===== config.mk =====
export PLATFORM = asap7
export DESIGN_NAME = nds_line_capture
export DESIGN_NICKNAME = d
export VERILOG_FILES = /design/src/rtl/nds_capture_pkg.sv /design/src/rtl/nds_capture_sync_edge.sv /design/src/rtl/nds_line_capture.sv
export SDC_FILE = /design/constraint.sdc
export NUM_CORES = 1
export LEC_CHECK = 0
export BUFFER_PORTS_ARGS = -buffer_cell BUFx2_ASAP7_75t_R
export CAP_MARGIN = 20
export CORE_ASPECT_RATIO = 0.6
export CORE_UTILIZATION = 52
export CORNER = BC
export CTS_CLUSTER_SIZE = 10
export DETAILED_ROUTE_END_ITERATION = 10
export PLACE_DENSITY = 0.83
export SLEW_MARGIN = 20
export SYNTH_ARGS = -nofsm -noshare
export SYNTH_HDL_FRONTEND = slang
export SYNTH_SLANG_ARGS = --single-unit
export TNS_END_PERCENT = 50

===== constraint.sdc =====
# times in ps, capacitances in fF
create_clock -name clk -period 209 [get_ports clk]
set_input_delay 41.8 -clock clk [delete_from_list [all_inputs] [get_ports clk]]
set_output_delay 41.8 -clock clk [all_outputs]
set_load 2 [all_outputs]

===== src/rtl/nds_capture_pkg.sv =====
// nds_capture_pkg: shared types and default geometry for the NDS line grabber.
package nds_capture_pkg;

    localparam int H_PORCH_DEF  = 4;
    localparam int H_ACTIVE_DEF = 256;
    localparam int V_ACTIVE_DEF = 192;

    typedef logic [17:0] pixel_t;

    typedef enum logic [2:0] {
        WAIT_FRAME,
        WAIT_LINE,
        PORCH,
        ACTIVE,
        TAIL
    } cap_state_t;

endpackage


===== src/rtl/nds_capture_sync_edge.sv =====
// nds_sync_edge: 2-FF synchronizer for one asynchronous NDS control pin,
// with rise/fall pulses taken from the synchronized level and its delayed copy.
module nds_sync_edge (
    input  logic clk,
    input  logic rst,
    input  logic i_async,
    output logic o_rise,
    output logic o_fall
);

    logic r_s1;
    logic r_s2;
    logic r_s3;

    always_ff @(posedge clk or posedge rst) begin
        if (rst) begin
            r_s1 <= 1'b0;
            r_s2 <= 1'b0;
            r_s3 <= 1'b0;
        end else begin
            r_s1 <= i_async;
            r_s2 <= r_s1;
            r_s3 <= r_s2;
        end
    end

    assign o_rise = r_s2 & ~r_s3;
    assign o_fall = ~r_s2 & r_s3;

endmodule


===== src/rtl/nds_line_capture.sv =====
// nds_line_capture: grabs NDS LCD lines into ping-pong line buffers.
// Define NDS_CAPTURE_DUAL_EDGE_EN to also capture screen B on pix_clk falls.
module nds_line_capture
    import nds_capture_pkg::*;
#(
    parameter int H_PORCH  = H_PORCH_DEF,
    parameter int H_ACTIVE = H_ACTIVE_DEF,
    parameter int V_ACTIVE = V_ACTIVE_DEF
) (
    input  logic        clk,
    input  logic        rst,
    input  logic        nds_pix_clk,
    input  logic        nds_hsync,
    input  logic        nds_vsync,
    input  logic [17:0] nds_data,
    output logic        wr_en_a,
    output logic        wr_en_b,
    output logic        wr_bank,
    output logic [7:0]  wr_addr,
    output logic [17:0] wr_data,
    output logic        line_done,
    output logic [7:0]  line_num,
    output logic        frame_start,
    output logic        short_line
);

    localparam int CW = $clog2(H_PORCH + H_ACTIVE + 1);
    localparam logic [CW-1:0] PORCH_W    = CW'(H_PORCH);
    localparam logic [CW-1:0] PORCH_LAST = CW'(H_PORCH - 1);
    localparam logic [CW-1:0] ACT_LAST   = CW'(H_ACTIVE - 1);
    localparam logic [7:0]    LINE_LAST  = 8'(V_ACTIVE - 1);
    localparam cap_state_t    LINE_ENTRY = (H_PORCH == 0) ? ACTIVE : PORCH;

    logic w_pix_rise;
    logic w_pix_fall;
    logic w_hs_rise;
    logic w_hs_fall;
    logic w_vs_rise;
    logic w_vs_fall;

    nds_sync_edge u_sync_pix (
        .clk     (clk),
        .rst     (rst),
        .i_async (nds_pix_clk),
        .o_rise  (w_pix_rise),
        .o_fall  (w_pix_fall)
    );

    nds_sync_edge u_sync_hs (
        .clk     (clk),
        .rst     (rst),
        .i_async (nds_hsync),
        .o_rise  (w_hs_rise),
        .o_fall  (w_hs_fall)
    );

    nds_sync_edge u_sync_vs (
        .clk     (clk),
        .rst     (rst),
        .i_async (nds_vsync),
        .o_rise  (w_vs_rise),
        .o_fall  (w_vs_fall)
    );

    // Data is delayed two stages so r_d2 lines up with the edge pulses.
    pixel_t r_d1;
    pixel_t r_d2;

    always_ff @(posedge clk or posedge rst) begin
        if (rst) begin
            r_d1 <= '0;
            r_d2 <= '0;
        end else begin
            r_d1 <= nds_data;
            r_d2 <= r_d1;
        end
    end

    cap_state_t    r_state;
    cap_state_t    w_state_nx;
    logic [CW-1:0] r_cnt;
    logic [CW-1:0] w_cnt_nx;
    logic [CW-1:0] w_act_addr;
    logic          w_wr_a;
    logic [7:0]    w_addr;
    pixel_t        w_data;
    logic          w_done;
    logic          w_fs;
    logic          w_bank;
    logic [7:0]    w_line;
    logic          w_short;
`ifdef NDS_CAPTURE_DUAL_EDGE_EN
    logic          r_pend;
    logic          w_pend_nx;
    logic          w_wr_b;
`endif

    assign w_act_addr = r_cnt - PORCH_W;

    always_comb begin
        w_state_nx = r_state;
        w_cnt_nx   = r_cnt;
        w_wr_a     = 1'b0;
        w_addr     = wr_addr;
        w_data     = wr_data;
        w_done     = 1'b0;
        w_fs       = 1'b0;
        w_bank     = wr_bank;
        w_line     = line_num;
        w_short    = short_line;
`ifdef NDS_CAPTURE_DUAL_EDGE_EN
        w_pend_nx  = r_pend;
        w_wr_b     = 1'b0;
`endif
        if (w_vs_fall) begin
            w_fs       = 1'b1;
            w_line     = '0;
            w_bank     = 1'b0;
            w_cnt_nx   = '0;
            w_state_nx = WAIT_LINE;
`ifdef NDS_CAPTURE_DUAL_EDGE_EN
            w_pend_nx  = 1'b0;
`endif
        end else if (w_hs_fall) begin
            // Any pixel edge coinciding with hsync fall is dropped here.
            w_cnt_nx = '0;
`ifdef NDS_CAPTURE_DUAL_EDGE_EN
            w_pend_nx = 1'b0;
`endif
            case (r_state)
                WAIT_LINE: w_state_nx = LINE_ENTRY;
                PORCH, ACTIVE: begin
                    w_short    = 1'b1;
                    w_state_nx = LINE_ENTRY;
                end
                TAIL: begin
                    w_done     = 1'b1;
                    w_bank     = ~wr_bank;
                    w_line     = line_num + 8'd1;
                    w_state_nx = (line_num == LINE_LAST) ? WAIT_FRAME
                                                         : LINE_ENTRY;
                end
                default: w_cnt_nx = r_cnt;
            endcase
        end else if (w_pix_rise) begin
            case (r_state)
                PORCH: begin
                    w_cnt_nx = r_cnt + 1'b1;
                    if (r_cnt == PORCH_LAST)
                        w_state_nx = ACTIVE;
                end
                ACTIVE: begin
                    w_wr_a   = 1'b1;
                    w_addr   = 8'(w_act_addr);
                    w_data   = r_d2;
                    w_cnt_nx = r_cnt + 1'b1;
`ifdef NDS_CAPTURE_DUAL_EDGE_EN
                    w_pend_nx = 1'b1;
`endif
                    if (w_act_addr == ACT_LAST)
                        w_state_nx = TAIL;
                end
                default: w_cnt_nx = r_cnt;
            endcase
        end
`ifdef NDS_CAPTURE_DUAL_EDGE_EN
        // Falling edge pairs with the latest rising pixel, still in wr_addr.
        else if (w_pix_fall && r_pend) begin
            w_wr_b    = 1'b1;
            w_data    = r_d2;
            w_pend_nx = 1'b0;
        end
`endif
    end

    always_ff @(posedge clk or posedge rst) begin
        if (rst) begin
            r_state     <= WAIT_FRAME;
            r_cnt       <= '0;
            wr_en_a     <= 1'b0;
            wr_addr     <= '0;
            wr_data     <= '0;
            line_done   <= 1'b0;
            frame_start <= 1'b0;
            wr_bank     <= 1'b0;
            line_num    <= '0;
            short_line  <= 1'b0;
        end else begin
            r_state     <= w_state_nx;
            r_cnt       <= w_cnt_nx;
            wr_en_a     <= w_wr_a;
            wr_addr     <= w_addr;
            wr_data     <= w_data;
            line_done   <= w_done;
            frame_start <= w_fs;
            wr_bank     <= w_bank;
            line_num    <= w_line;
            short_line  <= w_short;
        end
    end

`ifdef NDS_CAPTURE_DUAL_EDGE_EN
    always_ff @(posedge clk or posedge rst) begin
        if (rst) begin
            r_pend  <= 1'b0;
            wr_en_b <= 1'b0;
        end else begin
            r_pend  <= w_pend_nx;
            wr_en_b <= w_wr_b;
        end
    end
`else
    assign wr_en_b = 1'b0;
`endif

endmodule


==> results of run 1 <==
layout by cell type, fill, tap and decap left out, drive strengths merged, types with 2 or more instances in the layout:
cell	netlist	final
BUF	14	135
DFFASRHQN	96	96
TIEHI	1	96
INV	75	80
NAND2	32	32
OA21	25	25
AND2	11	11
AND3	10	10
AO21	9	9
OAI21	8	8
XNOR2	8	8
OR2	8	8
OR4	8	8
OR3	6	6
OA211	5	5
OR5	3	3
NOR2	3	3
AND4	3	3
AO22	2	2
AOI211	2	2
AO32	2	2
flip-flops by register name, indices dropped and copies added (netlist names), 3 cells and up:
name      count
r_d1         18
r_d2         18
wr_data      18
r_cnt         9
line_num      8
wr_addr       8
r_state       3
critical path, stage by stage (launching register included):
cell	delay [ps]
DFFASRHQNx1	66
INVx4	9
OR4x1	29
AO32x2	34
BUFx6f	21
OAI21x1	10
AND3x2	21
metrics by stage:
| step | instance area [um^2] | setup slack, ps | hold slack, ps | utilization (%) |
|---|---|---|---|---|
| floorplan | 61.6 | 12.7 | 30.8 | - |
| finish | 73.2 | 4.81 | 1.99 | 69.3 |
| detailed placement | 68.3 | 7.37 | 31.1 | 64.6 |
| CTS | 72.7 | 3.42 | 0.0163 | 68.8 |
| global route | 73.2 | 0.233 | -0.465 | 69.3 |
| global placement | 68.3 | 12.5 | 30.9 | 64.6 |
layer usage:
metal / part of all wire [%] / up-vias
M1: - / 1385
M7: 0 / -
M6: 0 / 0
M5: 3.1 / 0
M3: 49 / 227
M4: 12 / 43
M2: 35 / 1933
cell type report:
| cell class | instances | area (um^2) | share of cell area, % |
|---|---|---|---|
| Tap cell | 58 | 1.69 | 2.31 |
| Timing Repair Buffer | 125 | 9.68 | 13.2 |
| Multi-Input combinational cell | 151 | 15.9 | 21.7 |
| Inverter | 75 | 3.40 | 4.64 |
| Clock inverter | 6 | 0.816 | 1.11 |
| Tie cell | 97 | 4.24 | 5.79 |
| Clock buffer | 10 | 1.15 | 1.57 |
| Sequential cell | 96 | 36.4 | 49.7 |
what timing repair did:
| item | CTS | global route |
|---|---|---|
| hold endpoints to repair | 21 | 7 |
| resized for setup | 0 | 1 |
| setup endpoints to repair | 0 | 5 |
| hold buffers | 34 | 7 |
power breakdown:
part	leakage (nW)	switching, mW	internal [mW]
Sequential	11.1	0.0498	0.741
Clock	1.39	0.252	0.159
Combinational	21.1	0.311	0.310
Total	33.6	0.612	1.21
logic make-up after synthesis:
kind of cell           count (synthesis)  share of synthesized area (%)
flip-flops                            96                           63.3
AO/OA/AOI/OAI                         56                           10.8
AND/OR/NAND/NOR                       86                           14.3
other                                  2                          0.152
XOR/XNOR                               9                           2.51
buffers and inverters                 89                           8.91
how the worst min path moves through the flow:
stage                            start                         to  slack (ps)  cells after the start
floorplan            r_d1[0]$_DFF_PP0_          r_d2[0]$_DFF_PP0_          31                      1
global placement    r_d1[14]$_DFF_PP0_         r_d2[14]$_DFF_PP0_          31                      1
detailed placement  r_d1[17]$_DFF_PP0_         r_d2[17]$_DFF_PP0_          31                      1
CTS                        nds_pix_clk  u_sync_pix.r_s1$_DFF_PP0_        0.02                      2
global route              nds_data[17]         r_d1[17]$_DFF_PP0_        -0.5                      2
finish                    nds_data[17]         r_d1[17]$_DFF_PP0_           2                      2
==> metrics.md, run 1 <==
| Metric | Value |
|---|---|
| Area growth syn-to-layout | 27.5% |
| Area contributors post-synth | DFFASRHQNx1 (63%), INVx1 (5.5%), NAND2x1 (4.9%) |
| Die Ht | 10.1 um |
| First-pass GRT wire length | between 1.5 and 2 mm |
| M3 GRT Util | ~15% |
| CTS Buf Count | 9 |
| Synthesized instance count | 338 |
| Crit end category | flop |
| Pre-Repair DR Iteration Count | 4 |
| Pwr dens | 24900 nW/um^2 |
| Fillers | 487 |
| Count leader, synth | DFFASRHQNx1 |
| Clock Tree Root | BUFx4 |
| M2 GRT Util | 16.8% |
| Global route hottest layer | M2 |
| Max Cap Violations | 0 |
| Total power | 1.82 mW |
| CP endpoint | r_cnt[3]$_DFFE_PP0P_ |
| Vias | approximately 3.6k |
| Post-synthesis async set-or-reset flop share | 100% |
| Fin crit share | between 90% and 100% |
| Pin count of the biggest net entering global routing | between 60 and 70 |
| Reg-to-Reg Start | r_state[2]$_DFFE_PP0P_ |
| Max-slew headroom | 53.2% |
| Chip Width | ~16 um |
| Final #Nets | ~580 |
| Sequential fraction of the synthesis area | 63.3% |
| Clock tree buffer depth | 2 |
| Leakage power | 33.6 nW |
| Area of the mapped netlist | 57.5 um^2 |
| TritonCTS clock tree | built |
| M2 wire length | ~320 um |
| Clock skew | between 3 and 4 ps |
| Hold Crit Class | in -> reg |
| Syn_area_per_cell | ~0.17 um^2 |
| M4 usage | between 3 and 4% |
| # H-tree levels | 3 |
| Cell Rows | 29 |
| WL final | 907 um |
| Via/cell ratio | 5.81 |
| Max Freq | around 4900 MHz |
| VDD IR max | approximately 0.0073 V |
| GPL Wtd Cong | ~0.54 |
| Register-to-register setup slack | 5 ps |
| Drt wl/cell | 1.47 um |
| Leading area contributor after synthesis | DFFASRHQNx1 |
| Period minus WS final | 204 ps |
| Worst skew pair latency | 49 ps |
| Placed Instances | 561 |
| Wire length on M3 | 445 um |
| Yosys reg bits | 96 |
| Crit path kind | reg -> reg |
| # clock sinks | 96 |
| Status | completed |
| Clock slew at reported path FFs | roughly 22 ps |
| Final cell count without fillers | 618 |
| Setup violations, final | 0 |
| Setup crit start kind | flop |
| Setup TNS Final | 0 ps |
| M4 Wirelength | between 100 and 150 um |
| Total GRT Usage | 7.58% |
| CP Max Fanout | 12 |
| Hold Violations, Final | 0 |
| # DRC | 0 |
| Port Buffers | 61 |
| Count of pins over their slew limit | 0 |
| Commonest cells in the netlist | DFFASRHQNx1 (96), INVx1 (72), NAND2x1 (32) |
| IO Count | 63 |
| Reg2Reg Capture Point | r_cnt[3]$_DFFE_PP0P_ |
| Unrepaired setup endpoints after global routing | no |
| Arr. time, crit path | 240 ps |
| Initial Util | 54.4% |
| Final antenna-violating net count | 0 |
| Die ar. | between 150 and 200 um^2 |
| Ys flop type | DFFASRHQNx1 |
| Hpwl dp | 669 um |
| GRT overflow | 0 |
| Postcts setup bufs | 0 |
| Critical Path RT | 245 ps |
| Worst Tran Pin Value | 150 ps |
| Core Box Area | 106 um^2 |
| Reg2Reg Depth | 6 |
| Count of cell types in the netlist | 38 |
| Number of diodes | 0 |
| Vias in the first global route | 3473 |
| Synth top area share | 63.3% |
| Drt initial violations | around 100 |
| Share of cells above drive strength 1 | 37.9% |
| Synthesis Warnings | 1 |
| Critical Path Source | r_state[2]$_DFFE_PP0P_ |
No activity file was read; power rests on OpenSTA's default activity.
==> inputs of run 2 (changes only) <==
--- a/config.mk
+++ b/config.mk
@@ -16,5 +16,7 @@
 export SLEW_MARGIN = 20
 export SYNTH_ARGS = -nofsm -noshare
 export SYNTH_HDL_FRONTEND = slang
+export SYNTH_HIERARCHICAL = 1
+export SYNTH_MINIMUM_KEEP_SIZE = 0
 export SYNTH_SLANG_ARGS = --single-unit
 export TNS_END_PERCENT = 50
==> run 2 against run 1 <==
Net effect: first-iteration DRC count shrank 17%; largest power group unchanged; clock power grew 4%; worst setup slack gained 0.86 ps; clock skew shrank 0.17 ps; combinational power grew 13%; area after synthesis shrank 1.3%; register-to-register slack is essentially flat; sequential power grew 4.6%.
==> metrics.md, run 2 <==
| Metric | Value |
|---|---|
| Reg-to-Reg Start | u_sync_hs/r_s2$_DFF_PP0_ |
| Setup crit start kind | flop |
| Clock slew at reported path FFs | 20 ps |
| Commonest cells after routing, fill and taps aside | BUFx2 (101), DFFASRHQNx1 (96), TIEHIx1 (96) |
| Status | completed |
| Fin Hold WS | roughly 2.2 ps |
| Worst Tran Pin Value | roughly 130 ps |
| Die ar. | 156 um^2 |
| Util after Layout | 68.8% |
| Clock skew | 3.29 ps |
| Setup TNS Final | 0 ps |
| Die Ht | between 10 and 15 um |
| Final antenna-violating net count | 0 |
| Drt wl/cell | roughly 1.5 um |
| Synthesized instance count | approximately 340 |
| TritonCTS clock tree | built |
| M3 GRT Util | roughly 15% |
| CP Max Fanout | 8 |
| Bufs and invs on worst path | 3 |
| Commonest non-fill, non-tap cell in the layout | BUFx2 |
| Fin worst setup slack | 5.67 ps |
| Register-to-register setup slack | 6 ps |
| WL final | 922 um |
| Count of pins over their slew limit | 0 |
| Via/cell ratio | 5.78 |
| Arr. time, crit path | 239 ps |
| Worst path cell trace | INVx4 > NOR2x2 > BUFx6f > INVx1 > OR5x1 > OR2x2 > XNOR2x2 > AND2x2 |
| Pin count of the biggest net entering global routing | 62 |
| VDD IR max | 0.00672 V |
| Final #Nets | roughly 570 |
| Pwr dens | 27000 nW/um^2 |
| Cell Rows | 29 |
| Area growth syn-to-layout | 27.7% |
| Pre-Repair DR Iteration Count | 4 |
| CTS Buf Count | 9 |
| Slowest stage cell, crit path | DFFASRHQNx1 |
| Unrepaired setup endpoints after global routing | no |
| Core Box Area | 105 um^2 |
| Hold Violations, Final | 0 |
| Worst skew pair latency | 49 ps |
| M4 usage | between 3 and 4% |
| # H-tree levels | 3 |
| Max Freq | around 4900 MHz |
| Total power | 1.96 mW |
| CP Depth | 8 |
| Vias | 3536 |
| IO Count | 63 |
| Period minus WS final | 203 ps |
| Synthesis Warnings | 35 |
| Reg2Reg Capture Point | line_num[5]$_DFFE_PP0P_ |
| Global route hottest layer | M2 |
| Clock tree buffer depth | 2 |
| Hold Crit Class | in -> reg |
| Pre-CTS setup slack | 6.52 ps |
| Chip Width | 15.5 um |
| Min-Delay Startpoint | nds_pix_clk |
| GRT overflow | 0 |
| Setup violations, final | 0 |
| Hpwl dp | approximately 670 um |
| Syn_area_per_cell | 0.167 um^2 |
| M2 GRT Util | 16.5% |
| Drt initial violations | 86 |
| Reg2Reg Depth | 8 |
| Worst Hold Endpoint | u_sync_pix/r_s1$_DFF_PP0_ |
| Worst path top cell family by delay | simple AND/OR/NAND/NOR gates |
| Hold depth | 2 |
| Port Buffers | 61 |
| Leakage power | 32.4 nW |
| Fin crit share | 97.3% |
| Worst path max stage delay | approximately 50 ps |
| Max-slew headroom | 59.0% |
| First-pass GRT wire length | 1.50 mm |
| Area of the mapped netlist | between 50 and 60 um^2 |
| Max Cap Violations | 0 |
| Vias in the first global route | 3280 |
| # clock sinks | 96 |
| Crit end category | flop |
| Postcts setup bufs | 0 |
| Total GRT Usage | 7.62% |
| Crit path kind | reg -> reg |
| # DRC | 0 |
| Critical Path RT | 245 ps |
| Biggest regs | r_d1 x18, r_d2 x18, wr_data x18 |
| Share of cells above drive strength 1 | 35.4% |
| Fillers | 481 |
| Number of diodes | 0 |
| Initial Util | roughly 54% |
| GPL Wtd Cong | 0.566 |
| Clock Tree Root | BUFx4 |
-- run 2: cell count changes in the layout (fill, tap and decap cells not counted), sizes merged, moves of 2 or more --
cell   delta
NAND2     -4
AND2      -2
BUF       -2
AO21      +9
OAI21     -3
NOR2      +7
OR4       -3
OR2       -6
OA211     +2
XNOR2     -2
AOI21     +2
-- run 2: final cells by class --
class,instances,area (um^2),share of cell area (%)
repair buffers,120,9.39,13.0
multi-input cells,148,15.3,21.1
tie cells,97,4.24,5.86
flip-flops and latches,96,36.4,50.2
inverters,77,3.56,4.91
clock inverters,3,0.262,0.362
clock buffers,13,1.63,2.25
well taps,58,1.69,2.33
-- run 2: worst max path at each step --
stage / from / to / slack [ps]
6_report: u_sync_hs/r_s2$_DFF_PP0_ / line_num[5]$_DFFE_PP0P_ / 6
5_1_grt: u_sync_hs/r_s2$_DFF_PP0_ / r_cnt[2]$_DFFE_PP0P_ / 2
4_1_cts: u_sync_hs/r_s2$_DFF_PP0_ / line_num[5]$_DFFE_PP0P_ / 3
3_5_place_dp: u_sync_hs/r_s2$_DFF_PP0_ / line_num[5]$_DFFE_PP0P_ / 7
3_3_place_gp: u_sync_hs/r_s2$_DFF_PP0_ / line_num[5]$_DFFE_PP0P_ / 9
2_1_floorplan: u_sync_vs/r_s2$_DFF_PP0_ / wr_data[0]$_DFFE_PP0P_ / -5
-- run 2: repair_timing --
action | in CTS | in global routing
hold buffers | 22 | 17
hold endpoints to repair | 39 | 17
resized for setup | 0 | 1
endpoints found under the setup margin | 0 | 3
-- run 2: per-stage QoR --
| stage | cell area, um^2 | cells |
|---|---|---|
| 2_1_floorplan | 60.9 | 431 |
| 3_3_place_gp | 67.7 | 557 |
| 3_5_place_dp | 67.7 | 557 |
| 4_1_cts | 71.2 | 595 |
| 5_1_grt | 72.4 | 612 |
| 6_report | 72.4 | 612 |
-- run 2: per-layer routing --
layer | routed length, um | share of wire (%)
M6 | 0 | 0
M5 | 35 | 3.8
M7 | 0 | 0
M4 | 113 | 12
M2 | 320 | 35
M3 | 453 | 49
-- run 2: where the power goes --
group	total (mW)	internal, mW	switching (mW)
clock network	0.429	0.204	0.225
logic	0.703	0.343	0.359
registers	0.827	0.762	0.0649
total	1.96	1.31	0.649
-- run 2: worst register-to-register path, delay by kind of cell, from the launching register on --
kind / cells / stage delay, ps
and+or+nand+nor: 4 / 84
DFF: 1 / 50
xor gates and xnor gates: 1 / 21
buffers and inverters: 3 / 35
==> inputs of run 3 (changes only) <==
--- a/config.mk
+++ b/config.mk
@@ -5,14 +5,15 @@
 export SDC_FILE = /design/constraint.sdc
 export NUM_CORES = 1
 export LEC_CHECK = 0
-export BUFFER_PORTS_ARGS = -buffer_cell BUFx2_ASAP7_75t_R
+export ABC_AREA = 1
+export BUFFER_PORTS_ARGS = -buffer_cell BUFx4_ASAP7_75t_R
 export CAP_MARGIN = 20
 export CORE_ASPECT_RATIO = 0.6
 export CORE_UTILIZATION = 52
 export CORNER = BC
 export CTS_CLUSTER_SIZE = 10
 export DETAILED_ROUTE_END_ITERATION = 10
-export PLACE_DENSITY = 0.83
+export PLACE_DENSITY = 0.82
 export SLEW_MARGIN = 20
 export SYNTH_ARGS = -nofsm -noshare
 export SYNTH_HDL_FRONTEND = slang
==> run 3 against run 2 <==
Net effect: sequential power decreased by 2%; core utilization decreased by 1.6 points; routed wire length decreased by 3.5%; synthesized cell count increased by 7.4%; clock skew increased by 0.56 ps; die area increased by 3.3%; sequential share of layout area decreased by 1.5 points; fmax increased by 0.13%; highest routed layer unchanged.
==> metrics.md, run 3 <==
| Metric | Value |
|---|---|
| TritonCTS clock tree | built |
| Drt wl/cell | 1.44 um |
| Clock group share of total power | ~22% |
| Unrepaired setup endpoints after global routing | no |
| # DRC | 0 |
| Core Box Area | about 110 um^2 |
| Drt initial violations | 104 |
| Pre-Repair DR Iteration Count | 2 |
| Setup TNS Final | 0 ps |
| Count of pins over their slew limit | 0 |
| Final #Nets | 576 |
| # H-tree levels | 3 |
| # clock sinks | 96 |
| Initial Util | between 50% and 60% |
| First-pass GRT wire length | 1.49 mm |
| Setup violations, final | 0 |
| Via/cell ratio | 5.73 |
| CTS Buf Count | 9 |
| Vias | 3542 |
| Sw frac | 34.8% |
| Worst Tran Pin Value | 85.5 ps |
| Hold Violations, Final | 0 |
| WL final | 890 um |
| P_sw | 689 uW |
| Status | completed |
| GPL Wtd Cong | roughly 0.57 |
| Pin count of the biggest net entering global routing | 28 |
| Share of cells above drive strength 1 | 29.6% |
| Final Instance Area | around 75 um^2 |
| Die Ht | a little over 10 um |
| Final antenna-violating net count | 0 |
| Max-slew headroom | 73.3% |
| Synthesis Warnings | 35 |
| Clock skew | 3.85 ps |
| Max Freq | 4920 MHz |
| Clock slew at reported path FFs | 23 ps |
| Hold Crit Class | in -> reg |
| Comb power frac | 36.6% |
| Hold depth | 2 |
| CP Max Fanout | 10 |
| Reg-to-Reg Start | u_sync_vs/r_s2$_DFF_PP0_ |
| Max Cap Violations | 0 |
| Leakage power | 32.7 nW |
| Period minus WS final | 203 ps |
| Setup crit start kind | flop |
| Worst skew pair latency | 49 ps |
| GRT overflow | 0 |
| Clock tree buffer depth | 2 |
| Cell Rows | 30 |
| Pwr dens | between 20000 and 30000 nW/um^2 |
| Crit path kind | reg -> reg |
| Clock Tree Root | BUFx4 |
| Chip Width | 15.7 um |
| Vias in the first global route | ~3.4k |
| Synthesized instance count | 364 |
| Die ar. | 161 um^2 |
| Number of diodes | 0 |
| Crit end category | flop |
| Commonest cells after routing, fill and taps aside | DFFASRHQNx1 (96), TIEHIx1 (96), INVx1 (82) |
| Area of the mapped netlist | 59.0 um^2 |
| Min-Delay Startpoint | nds_data[13] |
| Seq pwr share | 41.1% |
| Placed cell areas | slightly above 70 um^2 |
| Internal | 1.29 mW |
| Syn_area_per_cell | between 0.15 and 0.2 um^2 |
| Port Buffers | 61 |
| Worst Hold Endpoint | r_d1[13]$_DFF_PP0_ |
| Total GRT Usage | 7.30% |
| IO Count | 63 |
| Fin crit share | between 90% and 100% |
| Biggest regs | r_d1 x18, r_d2 x18, wr_data x18 |
| Arr. time, crit path | 239 ps |
| Critical Path RT | 245 ps |
| VDD IR max | ~0.0083 V |
| Reg2Reg Capture Point | wr_data[5]$_DFFE_PP0P_ |
| Postcts setup bufs | 0 |
| Reg2Reg Depth | 8 |
| Area growth syn-to-layout | 26.6% |
| Hpwl dp | 689 um |
| Register-to-register setup slack | 6 ps |
## run 3: critical path: stages, from the launching register on
cell	delay [ps]
DFFASRHQNx1	50
INVx4	9
NOR2x2	14
NOR2x1	23
AND3x1	29
INVx4	13
BUFx3	25
NOR2x1	10
AO21x2	13
## run 3: final cells by class
type / count / area, um^2
Clock buffer: 11 / 1.39
Timing Repair Buffer: 95 / 9.05
Tie cell: 97 / 4.24
Sequential cell: 96 / 36.4
Fill cell: 537 / 36.4
Tap cell: 60 / 1.75
Inverter: 91 / 4.26
Clock inverter: 5 / 0.948
Multi-Input combinational cell: 163 / 16.7
## run 3: metal layers
| metal | wire [um] | part of all wire, % | global-route usage [%] |
|---|---|---|---|
| M3 | 431 | 48 | 14.1 |
| M6 | 0 | 0 | 0 |
| M4 | 86 | 9.7 | 3.22 |
| M5 | 36 | 4.0 | 2.34 |
| M7 | 0 | 0 | 0 |
| M2 | 335 | 38 | 16.4 |
## run 3: power by group through the flow
stage                     logic [mW]  registers [mW]  clock network (mW)
after floorplan                0.500           0.817                   0
after global placement         0.712           0.828                   0
after detailed placement       0.719           0.828                   0
after CTS                      0.729           0.812               0.447
after global routing           0.759           0.818               0.465
final                          0.724           0.812               0.441
## run 3: how the worst max path moves through the flow
| stage | from | end | slack [ps] | cells past startpoint |
|---|---|---|---|---|
| floorplan | rst | frame_start$_DFF_PP0_ | 9 | 1 |
| global placement | u_sync_vs/r_s2$_DFF_PP0_ | wr_data[5]$_DFFE_PP0P_ | 14 | 8 |
| detailed placement | u_sync_vs/r_s2$_DFF_PP0_ | wr_data[6]$_DFFE_PP0P_ | 11 | 8 |
| CTS | u_sync_vs/r_s2$_DFF_PP0_ | wr_data[5]$_DFFE_PP0P_ | 7 | 8 |
| global route | u_sync_vs/r_s2$_DFF_PP0_ | wr_data[6]$_DFFE_PP0P_ | 1 | 8 |
| finish | u_sync_vs/r_s2$_DFF_PP0_ | wr_data[5]$_DFFE_PP0P_ | 6 | 8 |
## run 3: timing repair
action	in CTS	in global routing
hold buffers	22	0
resized for setup	0	0
endpoints found under the hold margin	30	0
## run 3: stage by stage
stage / power [mW] / instances / hold slack [ps] / setup WS [ps] / util [%]
2_1_floorplan: 1.32 / 456 / 30.8 / 8.96 / -
3_3_place_gp: 1.54 / 580 / 30.9 / 13.9 / 63.7
3_5_place_dp: 1.55 / 580 / 31.1 / 10.9 / 63.7
4_1_cts: 1.99 / 618 / 4.51 / 6.70 / 67.2
5_1_grt: 2.04 / 618 / 1.75 / 1.30 / 67.2
6_report: 1.98 / 618 / 4.83 / 5.92 / 67.2
